===== src/rtl/pcs_lane_pkg.sv =====
// Shared lane-reorder definitions: lane count, ID field width, FSM states and
// helpers to read/write one NB_ID field of a packed per-lane bus.
package pcs_lane_pkg;

  localparam int N_LANES   = 20;
  localparam int NB_ID     = $clog2(N_LANES);
  localparam int NB_ID_BUS = N_LANES * NB_ID;

  typedef enum logic [2:0] {
    ST_IDLE        = 3'd0,
    ST_WAIT_LOCK   = 3'd1,
    ST_WAIT_DESKEW = 3'd2,
    ST_BUILD       = 3'd3,
    ST_CHECK       = 3'd4,
    ST_LOCKED      = 3'd5,
    ST_ERROR       = 3'd6
  } state_e;

  // Lane 0 sits in the most significant field; indices >= N_LANES read as 0.
  function automatic logic [NB_ID-1:0] get_field(input logic [NB_ID_BUS-1:0] bus,
                                                 input logic [NB_ID-1:0]     idx);
    logic [NB_ID-1:0] r;
    r = '0;
    for (int l = 0; l < N_LANES; l++) begin
      if (idx == NB_ID'(l)) r = bus[NB_ID_BUS-1-l*NB_ID -: NB_ID];
    end
    return r;
  endfunction

  function automatic logic [NB_ID_BUS-1:0] put_field(input logic [NB_ID_BUS-1:0] bus,
                                                     input logic [NB_ID-1:0]     idx,
                                                     input logic [NB_ID-1:0]     val);
    logic [NB_ID_BUS-1:0] r;
    r = bus;
    for (int l = 0; l < N_LANES; l++) begin
      if (idx == NB_ID'(l)) r[NB_ID_BUS-1-l*NB_ID -: NB_ID] = val;
    end
    return r;
  endfunction

endpackage


===== src/rtl/lane_id_checker.sv =====
// Classifies one received lane ID against the bitmap of IDs already claimed:
// out of range, duplicate, and the bitmap with this ID added.
module lane_id_checker
  import pcs_lane_pkg::*;
(
  input  logic [NB_ID-1:0]   i_id,
  input  logic [N_LANES-1:0] i_seen,
  output logic               o_range_err,
  output logic               o_dup_err,
  output logic [N_LANES-1:0] o_seen_next
);

  logic [N_LANES-1:0] id_hot;

  // One-hot decode; an out-of-range ID decodes to all zeros.
  for (genvar gi = 0; gi < N_LANES; gi++) begin : g_hot
    assign id_hot[gi] = (i_id == NB_ID'(gi));
  end

  assign o_range_err = ~|id_hot;
  assign o_dup_err   = |(id_hot & i_seen);
  assign o_seen_next = i_seen | id_hot;

endmodule


===== src/rtl/lane_reorder_ctrl.sv =====
// 100GbE PCS RX lane reorder sequencer: waits for AM lock and deskew, walks the
// per-lane IDs into the reorder mux selector, validates it, and supervises lock.
module lane_reorder_ctrl
  import pcs_lane_pkg::*;
#(
  parameter int                    NB_TIMEOUT = 16,
  parameter logic [NB_TIMEOUT-1:0] DESKEW_TMO = 16'd4096
) (
  input  logic                 i_clock,
  input  logic                 i_reset_n,
  input  logic                 i_enable,
  input  logic                 i_valid,
  input  logic [N_LANES-1:0]   i_align_lock,
  input  logic                 i_deskew_done,
  input  logic [NB_ID_BUS-1:0] i_ID,
  output logic [NB_ID_BUS-1:0] o_reorder_mux_selector,
  output logic                 o_reorder_valid,
  output logic                 o_resync_req,
  output logic                 o_err_dup,
  output logic                 o_err_range,
  output logic [2:0]           o_state
);

  state_e                state_q, state_d;
  logic [NB_ID-1:0]      lane_cnt_q, lane_cnt_d;
  logic [NB_TIMEOUT-1:0] tmo_cnt_q, tmo_cnt_d;
  logic [N_LANES-1:0]    seen_q, seen_d;
  logic [NB_ID_BUS-1:0]  sel_q, sel_d;
  logic                  err_dup_q, err_dup_d;
  logic                  err_range_q, err_range_d;
  logic                  valid_q, valid_d;
  logic                  resync_q, resync_d;
  logic                  deskew_prev_q, deskew_prev_d;

  logic                  all_lock;
  logic [NB_ID-1:0]      cur_id;
  logic                  chk_range, chk_dup;
  logic [N_LANES-1:0]    chk_seen_next;

  assign all_lock = &i_align_lock;
  assign cur_id   = get_field(i_ID, lane_cnt_q);

  lane_id_checker u_id_chk (
    .i_id        (cur_id),
    .i_seen      (seen_q),
    .o_range_err (chk_range),
    .o_dup_err   (chk_dup),
    .o_seen_next (chk_seen_next)
  );

  always_comb begin
    state_d       = state_q;
    lane_cnt_d    = lane_cnt_q;
    tmo_cnt_d     = tmo_cnt_q;
    seen_d        = seen_q;
    sel_d         = sel_q;
    err_dup_d     = err_dup_q;
    err_range_d   = err_range_q;
    valid_d       = valid_q;
    resync_d      = resync_q;
    deskew_prev_d = deskew_prev_q;

    if (i_enable) begin
      deskew_prev_d = i_deskew_done;
      // Valid trails the LOCKED state by one registered stage.
      valid_d       = (state_q == ST_LOCKED);
      resync_d      = 1'b0;

      case (state_q)
        ST_IDLE: state_d = ST_WAIT_LOCK;

        ST_WAIT_LOCK: begin
          if (all_lock) begin
            state_d   = ST_WAIT_DESKEW;
            tmo_cnt_d = '0;
          end
        end

        ST_WAIT_DESKEW: begin
          if (!all_lock) begin
            state_d = ST_WAIT_LOCK;
          end else if (i_deskew_done) begin
            state_d     = ST_BUILD;
            lane_cnt_d  = '0;
            seen_d      = '0;
            sel_d       = '0;
            err_dup_d   = 1'b0;
            err_range_d = 1'b0;
          end else if (i_valid) begin
            if (tmo_cnt_q == DESKEW_TMO - NB_TIMEOUT'(1)) begin
              state_d  = ST_ERROR;
              resync_d = 1'b1;
            end else begin
              tmo_cnt_d = tmo_cnt_q + NB_TIMEOUT'(1);
            end
          end
        end

        ST_BUILD: begin
          // A lock drop pre-empts the walk step, including the final one.
          if (!all_lock) begin
            state_d = ST_WAIT_LOCK;
          end else if (i_valid) begin
            if (chk_range) begin
              err_range_d = 1'b1;
            end else if (chk_dup) begin
              err_dup_d = 1'b1;
            end else begin
              sel_d  = put_field(sel_q, cur_id, lane_cnt_q);
              seen_d = chk_seen_next;
            end
            lane_cnt_d = lane_cnt_q + NB_ID'(1);
            if (lane_cnt_q == NB_ID'(N_LANES - 1)) state_d = ST_CHECK;
          end
        end

        ST_CHECK: begin
          if (err_dup_q || err_range_q || !(&seen_q)) begin
            state_d  = ST_ERROR;
            resync_d = 1'b1;
          end else begin
            state_d = ST_LOCKED;
          end
        end

        ST_LOCKED: begin
          if (!all_lock || (deskew_prev_q && !i_deskew_done)) state_d = ST_WAIT_LOCK;
        end

        ST_ERROR: state_d = ST_WAIT_LOCK;

        default: state_d = ST_IDLE;
      endcase
    end
  end

  always_ff @(posedge i_clock or negedge i_reset_n) begin
    if (!i_reset_n) begin
      state_q       <= ST_IDLE;
      lane_cnt_q    <= '0;
      tmo_cnt_q     <= '0;
      seen_q        <= '0;
      sel_q         <= '0;
      err_dup_q     <= 1'b0;
      err_range_q   <= 1'b0;
      valid_q       <= 1'b0;
      resync_q      <= 1'b0;
      deskew_prev_q <= 1'b0;
    end else begin
      state_q       <= state_d;
      lane_cnt_q    <= lane_cnt_d;
      tmo_cnt_q     <= tmo_cnt_d;
      seen_q        <= seen_d;
      sel_q         <= sel_d;
      err_dup_q     <= err_dup_d;
      err_range_q   <= err_range_d;
      valid_q       <= valid_d;
      resync_q      <= resync_d;
      deskew_prev_q <= deskew_prev_d;
    end
  end

  assign o_reorder_mux_selector = sel_q;
  assign o_reorder_valid        = valid_q;
  assign o_resync_req           = resync_q;
  assign o_err_dup              = err_dup_q;
  assign o_err_range            = err_range_q;
  assign o_state                = state_q;

endmodule


===== config.mk =====
export PLATFORM = ihp-sg13g2
export DESIGN_NAME = lane_reorder_ctrl
export DESIGN_NICKNAME = d
export VERILOG_FILES = /design/src/rtl/pcs_lane_pkg.sv /design/src/rtl/lane_id_checker.sv /design/src/rtl/lane_reorder_ctrl.sv
export SDC_FILE = /design/constraint.sdc
export NUM_CORES = 1
export LEC_CHECK = 0
export ABC_AREA = 1
export BUFFER_PORTS_ARGS = -buffer_cell sg13g2_buf_2
export CORE_UTILIZATION = 45
export DETAILED_ROUTE_END_ITERATION = 12
export PLACE_DENSITY = 0.8
export RECOVER_POWER = 50
export SLEW_MARGIN = 40
export SYNTH_ARGS = -nofsm -noshare
export SYNTH_HDL_FRONTEND = slang
export SYNTH_SLANG_ARGS = --single-unit

===== constraint.sdc =====
create_clock -name i_clock -period 2.75 [get_ports i_clock]
set_input_delay 0.1375 -clock i_clock [delete_from_list [all_inputs] [get_ports i_clock]]
set_output_delay 0.1375 -clock i_clock [all_outputs]
set_load 0.005 [all_outputs]

==> results.tsv, run 1 <==
stage	metric	value	unit
synth	Post-Syn Area	0.0169	mm²
setup_path	Crit Path Class	reg2reg	
routing	# DRC	0	
finish	share of layout cells above drive strength 1	23.3	%
synth	Synth top area share	43.1	%
clock_network	Max Root-Sink Buffers	3	
sta	fin crit period	2.56	ns
routing	detailed-route wire length per cell	27.0	µm
run_status	status	finished with violations	
power	worst IR drop on VDD	0.0103	V
routing	Post-Route WL	42400	µm
setup_path	r2r startpoint	lane_cnt_q[0]	
setup_path	CP startpoint kind	flip-flop	
sta	RSZ-0062 raised after global routing	false	
grt	largest net degree at the start of global routing	17	
floorplan	FP Rows	50	
placement	Detailed Place HPWL	33900	µm
routing	Metal3 WL	19400	µm
floorplan	die area	0.0524	mm²
power	pwr dens	293	mW/mm²
min_path	Min-Delay Endpoint	deskew_prev_q	
placement	gp weighted congestion	0.602	
setup_path	CP Cell Sequence	nor2_2 > nand2_2 > buf_1 > nor3_1 > nor2_1 > nand2_1 > nor2_1 > nor2b_2 > inv_2 > nand2_1 > inv_2 > nand3_1 > nand2_1 > nor2_1 > nand2_1 > nor2b_2 > nand3_1 > nand2_2 > buf_4 > buf_1 > nand3_1 > nand2_2	
setup_path	flop-to-flop setup slack	0.19	ns
sta	Final period util	93.2	%
routing	WL Metal2	21100	µm
setup_path	R2R cell count	22	
clock_network	number of clock sinks	149	
sta	Slew @ Worst Pin	0.601	ns
setup_path	reg2reg end	o_reorder_mux_selector[92]	
clock_network	H-tree levels	5	
setup_path	Max FO, Critical Path	8	
sta	Final Max Tran Viols	0	
sta	Setup-failing EPs final	0	
grt	vias in the first global route	9393	
finish	area grow syn2layout	20.2	%
finish	fin cells	1574	
grt	antenna violations before repair	0	
placement	IO Port Bufs	231	
setup_path	most used cell, CP	nand2_1	
sta	Fin. Hold Viols	0	
routing	Metal4 WL	1950	µm
routing	Routed Antenna Nets	0	
floorplan	core area	0.0366	mm²
finish	Final #Nets	1690	
min_path	WHS Path Cells	3	
synth	Ys Warns	1	
setup_path	arrival time at the worst endpoint	2.82	ns
placement	cell count after placement	1512	
floorplan	die width	229	µm
routing	Pre-Repair DR Iteration Count	5	
finish	Fillers	2106	
finish	most common cell after layout, fill and taps aside	nand2_1	
synth	Synth Register Bits	149	
floorplan	die height	229	µm
synth	main area contributors after synthesis	dfrbpq_1, nand2_1, nand3_1	
synth	post-synth net total	1365	
synth	Post-Syn Instances	1240	
clock_network	TritonCTS clock tree	built	
clock_network	CTS buffer count	49	
setup_path	CP peak stage delay	0.28	ns
grt	GRT Resource Usage Total	10.6	%
setup_path	critical path endpoint category	flip-flop	
min_path	Hold Path Class	in2reg	
finish	commonest non-fill, non-tap cells in the layout	nand2_1, nand3_1, buf_2	
placement	placed inst area	0.0189	mm²
synth	Synth area leader	dfrbpq_1	
clock_network	worst skew pair latency	0.38	ns
setup_path	worst setup path start	lane_cnt_q[0]	
power	LEAKAGE	1.12	µW
grt	first-pass GRT wire length	64800	µm
power	PnR Total Power	5950	µW
routing	vias per cell	5.97	
grt	grt ovf	0	
run	Max-Cap Viols	0	
clock_network	Root Driver	buf_8	
min_path	HP Start	i_deskew_done	
synth	mean post-synth cell area	13.6	µm²
sta	max-fanout violation count	1	
setup_path	worst path required time	3.00	ns
floorplan	Tapcell Cnt	0	
routing	total number of vias	9391	
synth	library cells used by synthesis	33	
routing	DR iter-0 viols	598	
sta	slack of the critical path	0.188	ns
synth	register area share after synthesis	43.1	%
clock_network	clock edge transition at the registers on the reported setup and hold paths	0.03	ns
finish	final instance area	0.0203	mm²
floorplan	Initial Util	46.3	%
sta	FMAX	0.390	GHz
run_status	failing checks	max-fanout violations	
sta	worst rel slew slack	76.0	%
placement	setup slack at placement	0.176	ns
floorplan	# IOs	232	
sta	Fin Clk Skew	0.0187	ns
finish	n_diodes	0	
setup_path	Slowest cell on crit path	dfrbpq_1	
sta	setup_tns	0	ns
## cells in the mapped netlist
cell type	number
xnor2_1	1
inv_1	79
nand3_1	224
or2_1	2
mux2_1	1
and3_1	3
o21ai_1	9
nor2b_2	4
a22oi_1	1
nand2b_1	16
and2_1	4
nor3_2	1
nand2_2	91
nor2_1	105
nand4_1	35
and4_1	1
buf_4	12
dfrbpq_1	149
buf_8	22
nor4_1	9
buf_2	13
a21oi_1	15
nor2_2	21
nor2b_1	34
nor3_1	42
buf_1	27
inv_2	9
inv_8	1
nand2_1	304
dlygate4sd2_1	1
nand3b_1	1
buf_16	2
a221oi_1	1
## cell type report
cell class | count | area [µm²] | area share (%)
flip-flops and latches | 149 | 7300 | 35.9
clock inverters | 11 | 59.9 | 0.294
multi-input cells | 925 | 8000 | 39.3
clock buffers | 49 | 1500 | 7.39
inverters | 89 | 513 | 2.52
repair buffers | 351 | 2970 | 14.6
## layer usage
metal   up-vias  track usage, %  share of wire [%]
Metal1     4787               -                  -
Metal2     4275            26.1                 50
Metal3      318            17.1                 46
Metal4       11           0.192                4.6
Metal5        -               0               0.20
## state kept, by name, summed over array words and instances (netlist names)
name	flops
seen_q	20
lane_cnt_q	5
o_err_range	1
deskew_prev_q	1
o_err_dup	1
o_reorder_mux_selector	100
o_state	3
tmo_cnt_q	16
o_resync_req	1
o_reorder_valid	1
## worst max-delay path by stage
| stage | depth (start not counted) | to | slack [ns] |
|---|---|---|---|
| 2_1_floorplan | 23 | o_reorder_mux_selector[93] | 0.76 |
| 3_3_place_gp | 22 | o_reorder_mux_selector[40] | 0.30 |
| 3_5_place_dp | 22 | o_reorder_mux_selector[46] | 0.18 |
| 4_1_cts | 21 | o_reorder_mux_selector[92] | 0.16 |
| 5_1_grt | 20 | o_reorder_mux_selector[46] | 0.0008 |
| 6_report | 22 | o_reorder_mux_selector[92] | 0.19 |
## logic make-up (layout without fill, tap and decap cells)
group,Yosys count,count (layout),share of synthesized area (%)
xor gates and xnor gates,1,1,0.0858
muxes,1,1,0.107
buffers and inverters,166,500,9.61
AOI/OAI and AO/OA,26,26,1.44
and+or+nand+nor,897,897,45.6
DFF,149,149,43.1
## report_power, final
| part | switching [µW] | total [µW] | internal (µW) |
|---|---|---|---|
| clock network | 773 | 2510 | 1740 |
| logic | 303 | 451 | 148 |
| registers | 26.2 | 2990 | 2970 |
| total | 1100 | 5950 | 4850 |
## what timing repair did
action	CTS	global route
resized for setup	0	2
setup buffers	0	1
hold buffers	1	0
setup endpoints to repair	0	84
hold endpoints to repair	2	0
## through the flow
step	util (%)	hold WS, ns
after floorplan	-	0.214
final	55.6	0.0479
after detailed placement	51.6	0.276
after global routing	55.6	0.0455
after global placement	51.6	0.276
after CTS	55.9	0.0120
## critical path, delay by kind of cell (launching register included)
family / cells / cell delay (ns)
simple gates: 17 / 1.62
flops: 1 / 0.28
buf+inv: 5 / 0.54
Note: power is estimated with default switching activity, not from simulation.
==> run 2: changes to the inputs <==
Clock period 2.75 ns to 2.7 ns, I/O delays scaled along.
==> results.tsv, run 2 (synthesis gave the netlist of run 1 again) <==
stage	metric	value	unit	change
floorplan	die width	229	µm	unchanged
routing	Metal3 WL	19500	µm	+0.79%
floorplan	die area	0.0524	mm²	unchanged
finish	commonest non-fill, non-tap cells in the layout	nand2_1, nand3_1, buf_1		
clock_network	worst skew pair latency	0.37	ns	about the same
power	worst IR drop on VDD	0.0198	V	+91%
setup_path	worst path required time	2.96	ns	-0.04 ns
sta	FMAX	0.402	GHz	+2.9%
power	pwr dens	298	mW/mm²	+2.0%
placement	gp weighted congestion	0.600		-0.30%
routing	Pre-Repair DR Iteration Count	5		unchanged
routing	# DRC	0		unchanged
setup_path	r2r startpoint	lane_cnt_q[3]		
power	LEAKAGE	1.12	µW	-0.64%
floorplan	FP Rows	50		unchanged
sta	worst rel slew slack	75.4	%	-0.65 points
floorplan	die height	229	µm	unchanged
min_path	HP Start	i_deskew_done		
setup_path	CP startpoint kind	flip-flop		
routing	Routed Antenna Nets	0		unchanged
sta	Final period util	92.2	%	-0.95 points
grt	largest net degree at the start of global routing	17		unchanged
routing	WL Metal2	21500	µm	+2.1%
placement	Detailed Place HPWL	34000	µm	+0.11%
sta	Setup-failing EPs final	0		unchanged
sta	fin crit period	2.49	ns	-0.0724 ns
floorplan	Tapcell Cnt	0		unchanged
finish	most common cell after layout, fill and taps aside	nand2_1		
routing	DR iter-0 viols	752		+26%
sta	setup_tns	0	ns	unchanged
routing	vias per cell	6.02		+0.94%
grt	GRT Resource Usage Total	10.7	%	+0.020 points
finish	fin cells	1577		+0.19%
clock_network	CTS buffer count	49		unchanged
finish	Fillers	2138		+1.5%
clock_network	Max Root-Sink Buffers	3		unchanged
routing	detailed-route wire length per cell	27.0	µm	+0.18%
clock_network	H-tree levels	5		unchanged
sta	RSZ-0062 raised after global routing	false		
run	Max-Cap Viols	0		unchanged
grt	vias in the first global route	9376		-0.18%
routing	total number of vias	9497		+1.1%
finish	share of layout cells above drive strength 1	20.2	%	-3.1 points
run_status	failing checks	max-fanout violations		
grt	first-pass GRT wire length	65000	µm	+0.36%
placement	cell count after placement	1508		-0.26%
clock_network	Root Driver	buf_8		
setup_path	critical path endpoint category	flip-flop		
setup_path	Max FO, Critical Path	8		unchanged
sta	max-fanout violation count	1		unchanged
clock_network	TritonCTS clock tree	built		
finish	n_diodes	0		unchanged
finish	Final #Nets	1693		+0.18%
setup_path	arrival time at the worst endpoint	2.74	ns	-0.08 ns
setup_path	Crit Path Class	reg2reg		
grt	antenna violations before repair	0		unchanged
routing	Post-Route WL	42600	µm	+0.37%
finish	area grow syn2layout	19.8	%	
sta	Fin. Hold Viols	0		unchanged
setup_path	worst setup path start	lane_cnt_q[3]		
min_path	Hold Path Class	in2reg		
sta	Final Max Tran Viols	0		unchanged
clock_network	number of clock sinks	149		unchanged
power	PnR Total Power	6050	µW	+1.6%
finish	number of flip-flops in the largest register	100		unchanged
floorplan	Initial Util	46.3	%	unchanged
grt	grt ovf	0		unchanged
sta	Slew @ Worst Pin	0.617	ns	+0.0164 ns
sta	Fin Clk Skew	0.0132	ns	-0.00546 ns
run_status	status	finished with violations		
routing	Metal4 WL	1590	µm	-18%
clock_network	clock edge transition at the registers on the reported setup and hold paths	0.02	ns	about the same
floorplan	core area	0.0366	mm²	unchanged
finish	post-layout util	55.5	%	-0.18 points
floorplan	# IOs	232		unchanged
placement	IO Port Bufs	231		unchanged
[run 2: cell count changes in the layout (fill, tap and decap cells not counted), sizes merged]
cell	before	now
buf	399	401
dlygate4sd3	1	2
[run 2: repair_timing]
action	in CTS	in global routing
endpoints found under the setup margin	0	117
hold buffers	2	0
endpoints found under the hold margin	4	0
gates resized for setup	0	15
setup buffers	0	7
[run 2: metrics by stage]
stage / cell area (µm²) / setup slack, ns / hold slack [ns]
2_1_floorplan: 16900 / 0.706 / 0.211
3_3_place_gp: 18800 / 0.124 / 0.275
3_5_place_dp: 18800 / 0.0492 / 0.280
4_1_cts: 20400 / 0.0511 / 0.0177
5_1_grt: 20300 / 0.00457 / 0.0360
6_report: 20300 / 0.210 / 0.0535
[run 2: worst paths after layout]
path                                         endpoint  slack, ns  cells after the start
max reg2reg                o_reorder_mux_selector[27]       0.21                     23
min                                     deskew_prev_q       0.05                      3
min in group asynchronous  o_reorder_mux_selector[78]       0.47                      2
max                        o_reorder_mux_selector[27]       0.21                     23
min reg2reg                o_reorder_mux_selector[22]       0.28                      2
max in group asynchronous  o_reorder_mux_selector[84]       1.41                      5
[run 2: worst max-delay path, cell delays in order, from the launching register on]
cell	delay [ns]
dfrbpq_1	0.25
nor2_2	0.11
buf_1	0.14
nand2_2	0.10
nor2b_1	0.06
nor2_1	0.11
nand2_1	0.07
nor2_1	0.08
nor2b_2	0.18
inv_2	0.06
nand2_1	0.06
inv_2	0.08
nand3_1	0.08
nand2_1	0.06
nor2b_1	0.10
nand2_2	0.08
nor2_2	0.06
nand2_2	0.08
nand2_2	0.09
buf_8	0.11
buf_1	0.07
nand3_1	0.21
nand2_1	0.09
nand2_1	0.05
[run 2: metal layers]
| metal | share of wire [%] | GRT usage (%) |
|---|---|---|
| Metal5 | 0 | 0 |
| Metal4 | 3.7 | 0.0334 |
| Metal3 | 46 | 17.2 |
| Metal2 | 50 | 26.3 |
[run 2: cell type report]
type                            instances  area, µm²  share of cell area (%)
Clock buffer                           49       1500                    7.42
Clock inverter                         11       59.9                   0.295
Multi-Input combinational cell        925       8020                    39.5
Sequential cell                       149       7310                    36.0
Inverter                               89        513                    2.53
Timing Repair Buffer                  354       2880                    14.2
[run 2: report_power, final]
group / switching (µW) / internal [µW]
clock: 779 / 1770
combinational: 305 / 146
sequential: 28.4 / 3020
==> run 3: changes to the inputs <==
Settings changed: CTS_BUF_LIST set to sg13g2_buf_4 sg13g2_buf_8.
==> results.tsv, run 3 (synthesis gave the netlist of run 1 again) <==
stage	metric	value	unit	change
routing	# DRC	0		unchanged
setup_path	CP peak stage delay	0.24	ns	about the same
setup_path	arrival time at the worst endpoint	2.66	ns	-0.08 ns
placement	Detailed Place HPWL	34000	µm	unchanged
sta	Fin. Hold Viols	0		unchanged
setup_path	cell family with most CP delay	simple AND/OR/NAND/NOR gates		
setup_path	CP Cell Sequence	nor2_2 > buf_1 > nand2_2 > nor2b_1 > nor2_1 > nand2_1 > nor2_1 > nor2b_1 > nand2_2 > nor2_2 > nand3_1 > nand2_1 > nor2_1 > nor2b_1 > nand2_2 > nand2_2 > buf_1 > nand3_1 > buf_1 > nand2_2 > nand2_1		
routing	vias per cell	5.97		-0.79%
sta	Final Max Tran Viols	0		unchanged
min_path	Hold Path Class	in2reg		
routing	Routed Antenna Nets	0		unchanged
sta	Setup-failing EPs final	0		unchanged
placement	cell count after placement	1508		unchanged
grt	grt ovf	0		unchanged
sta	worst rel slew slack	76.5	%	+1.1 points
routing	detailed-route wire length per cell	26.6	µm	-1.6%
routing	Pre-Repair DR Iteration Count	5		unchanged
clock_network	H-tree levels	5		unchanged
finish	share of layout cells above drive strength 1	20.3	%	+0.12 points
setup_path	Crit Path Class	reg2reg		
sta	setup_tns	0	ns	unchanged
power	worst IR drop on VDD	0.0199	V	+0.48%
run_status	failing checks	max-fanout violations		
setup_path	Max FO, Critical Path	8		unchanged
run_status	status	finished with violations		
placement	placed inst area	0.0188	mm²	unchanged
placement	gp weighted congestion	0.600		unchanged
clock_network	Root Driver	buf_8		
clock_network	Max Root-Sink Buffers	3		unchanged
grt	largest net degree at the start of global routing	17		unchanged
routing	DR iter-0 viols	650		-14%
setup_path	critical path endpoint category	flip-flop		
clock_network	clock edge transition at the registers on the reported setup and hold paths	0.03	ns	about the same
finish	final instance area	0.0199	mm²	-2.0%
floorplan	die height	229	µm	unchanged
clock_network	hold_buf cts	0		-2
power	LEAKAGE	1.13	µW	+1.0%
clock_network	CTS buffer count	49		unchanged
floorplan	die width	229	µm	unchanged
floorplan	FP Rows	50		unchanged
run	Max-Cap Viols	0		unchanged
floorplan	die area	0.0524	mm²	unchanged
power	pwr dens	279	mW/mm²	-6.6%
sta	Fin Clk Skew	0.00708	ns	-0.00616 ns
floorplan	core area	0.0366	mm²	unchanged
sta	fin crit period	2.48	ns	-0.00903 ns
power	PnR Total Power	5540	µW	-8.5%
sta	FMAX	0.403	GHz	+0.36%
floorplan	Initial Util	46.3	%	unchanged
placement	IO Port Bufs	231		unchanged
clock_network	worst skew pair latency	0.30	ns	-0.07 ns
grt	vias in the first global route	9387		+0.12%
setup_path	most used cell, CP	nand2_2		
finish	most common cell after layout, fill and taps aside	nand2_1		
sta	Slew @ Worst Pin	0.590	ns	-0.0272 ns
routing	total number of vias	9398		-1.0%
grt	GRT Resource Usage Total	10.5	%	-0.15 points
grt	antenna violations before repair	0		unchanged
clock_network	number of clock sinks	149		unchanged
floorplan	Tapcell Cnt	0		unchanged
finish	area grow syn2layout	17.4	%	
finish	fin cells	1573		-0.25%
finish	commonest non-fill, non-tap cells in the layout	nand2_1, nand3_1, buf_1		
setup_path	sum of buffers and inverters on the critical path	3		-2
clock_network	TritonCTS clock tree	built		
floorplan	# IOs	232		unchanged
setup_path	worst path required time	2.88	ns	-0.08 ns
setup_path	Slowest cell on crit path	dfrbpq_1		
routing	Post-Route WL	41800	µm	-1.8%
finish	n_diodes	0		unchanged
setup_path	CP startpoint kind	flip-flop		
sta	Final period util	91.9	%	-0.33 points
finish	Final #Nets	1689		-0.24%
sta	max-fanout violation count	1		unchanged
finish	number of flip-flops in the largest register	100		unchanged
grt	first-pass GRT wire length	64300	µm	-1.1%
==> run 3: changes by cell type in the layout (fill, tap and decap cells not counted) <==
| cell | previous run | this run |
|---|---|---|
| buf_1 | 218 | 214 |
| buf_2 | 129 | 133 |
| buf_4 | 3 | 1 |
| dlygate4sd3_1 | 2 | 0 |
| buf_16 | 16 | 0 |
| nor2b_1 | 33 | 34 |
| buf_8 | 35 | 51 |
| nor2b_2 | 5 | 4 |
==> run 3: worst register-to-register path, stage delays in order (launching register included) <==
cell and delay (ns):
dfrbpq_1 0.24, nor2_2 0.11, buf_1 0.14, nand2_2 0.09
nor2b_1 0.05, nor2_1 0.05, nand2_1 0.08, nor2_1 0.12
nor2b_1 0.22, nand2_2 0.11, nor2_2 0.19, nand3_1 0.12
nand2_1 0.08, nor2_1 0.04, nor2b_1 0.08, nand2_2 0.05
nand2_2 0.11, buf_1 0.15, nand3_1 0.05, buf_1 0.16
nand2_2 0.08, nand2_1 0.04
==> run 3: final cells by class <==
cell class | instances | area [µm²]
fill | 2172 | 16700
sequential | 149 | 7310
multi-input combinational | 925 | 8010
clock inverter | 11 | 59.9
clock buffer | 49 | 1160
inverter | 89 | 513
timing repair buffer | 350 | 2820
==> run 3: layer usage <==
layer / routed length, µm / up-vias / global-route usage [%] / part of all wire [%]
Metal2: 20700 / 4335 / 25.4 / 50
Metal4: 1670 / 2 / 0 / 4.0
Metal3: 19400 / 272 / 17.4 / 46
Metal1: - / 4789 / - / -
Metal5: 19 / - / 0 / 0.045
==> run 3: metrics by stage <==
stage,hold WS [ns],setup slack (ns),util (%)
detailed placement,0.280,0.0492,51.4
floorplan,0.211,0.706,-
CTS,0.00869,0.0429,54.7
finish,0.0315,0.219,54.4
global placement,0.275,0.124,51.3
global route,0.00509,-0.0186,54.4
==> run 3: path summary, 6_finish.rpt <==
check                                                 from                         end  slack [ns]  cells past startpoint
worst max-delay path                         lane_cnt_q[3]  o_reorder_mux_selector[45]        0.22                     21
worst min-delay path                              i_enable               deskew_prev_q        0.03                      2
worst max register to register               lane_cnt_q[3]  o_reorder_mux_selector[45]        0.22                     21
worst min register to register  o_reorder_mux_selector[22]  o_reorder_mux_selector[22]        0.28                      2
max in group asynchronous                        i_reset_n  o_reorder_mux_selector[83]        1.72                      4
min in group asynchronous                        i_reset_n  o_reorder_mux_selector[78]        0.17                      1
==> run 3: what timing repair did <==
action | in CTS | in global routing
resized for setup | 0 | 12
endpoints found under the hold margin | 0 | 0
setup buffers | 0 | 5
endpoints found under the setup margin | 0 | 115
==> run 3: power breakdown <==
| part | switching [µW] | internal [µW] |
|---|---|---|
| combinational | 302 | 148 |
| sequential | 28.5 | 3020 |
| clock | 696 | 1340 |
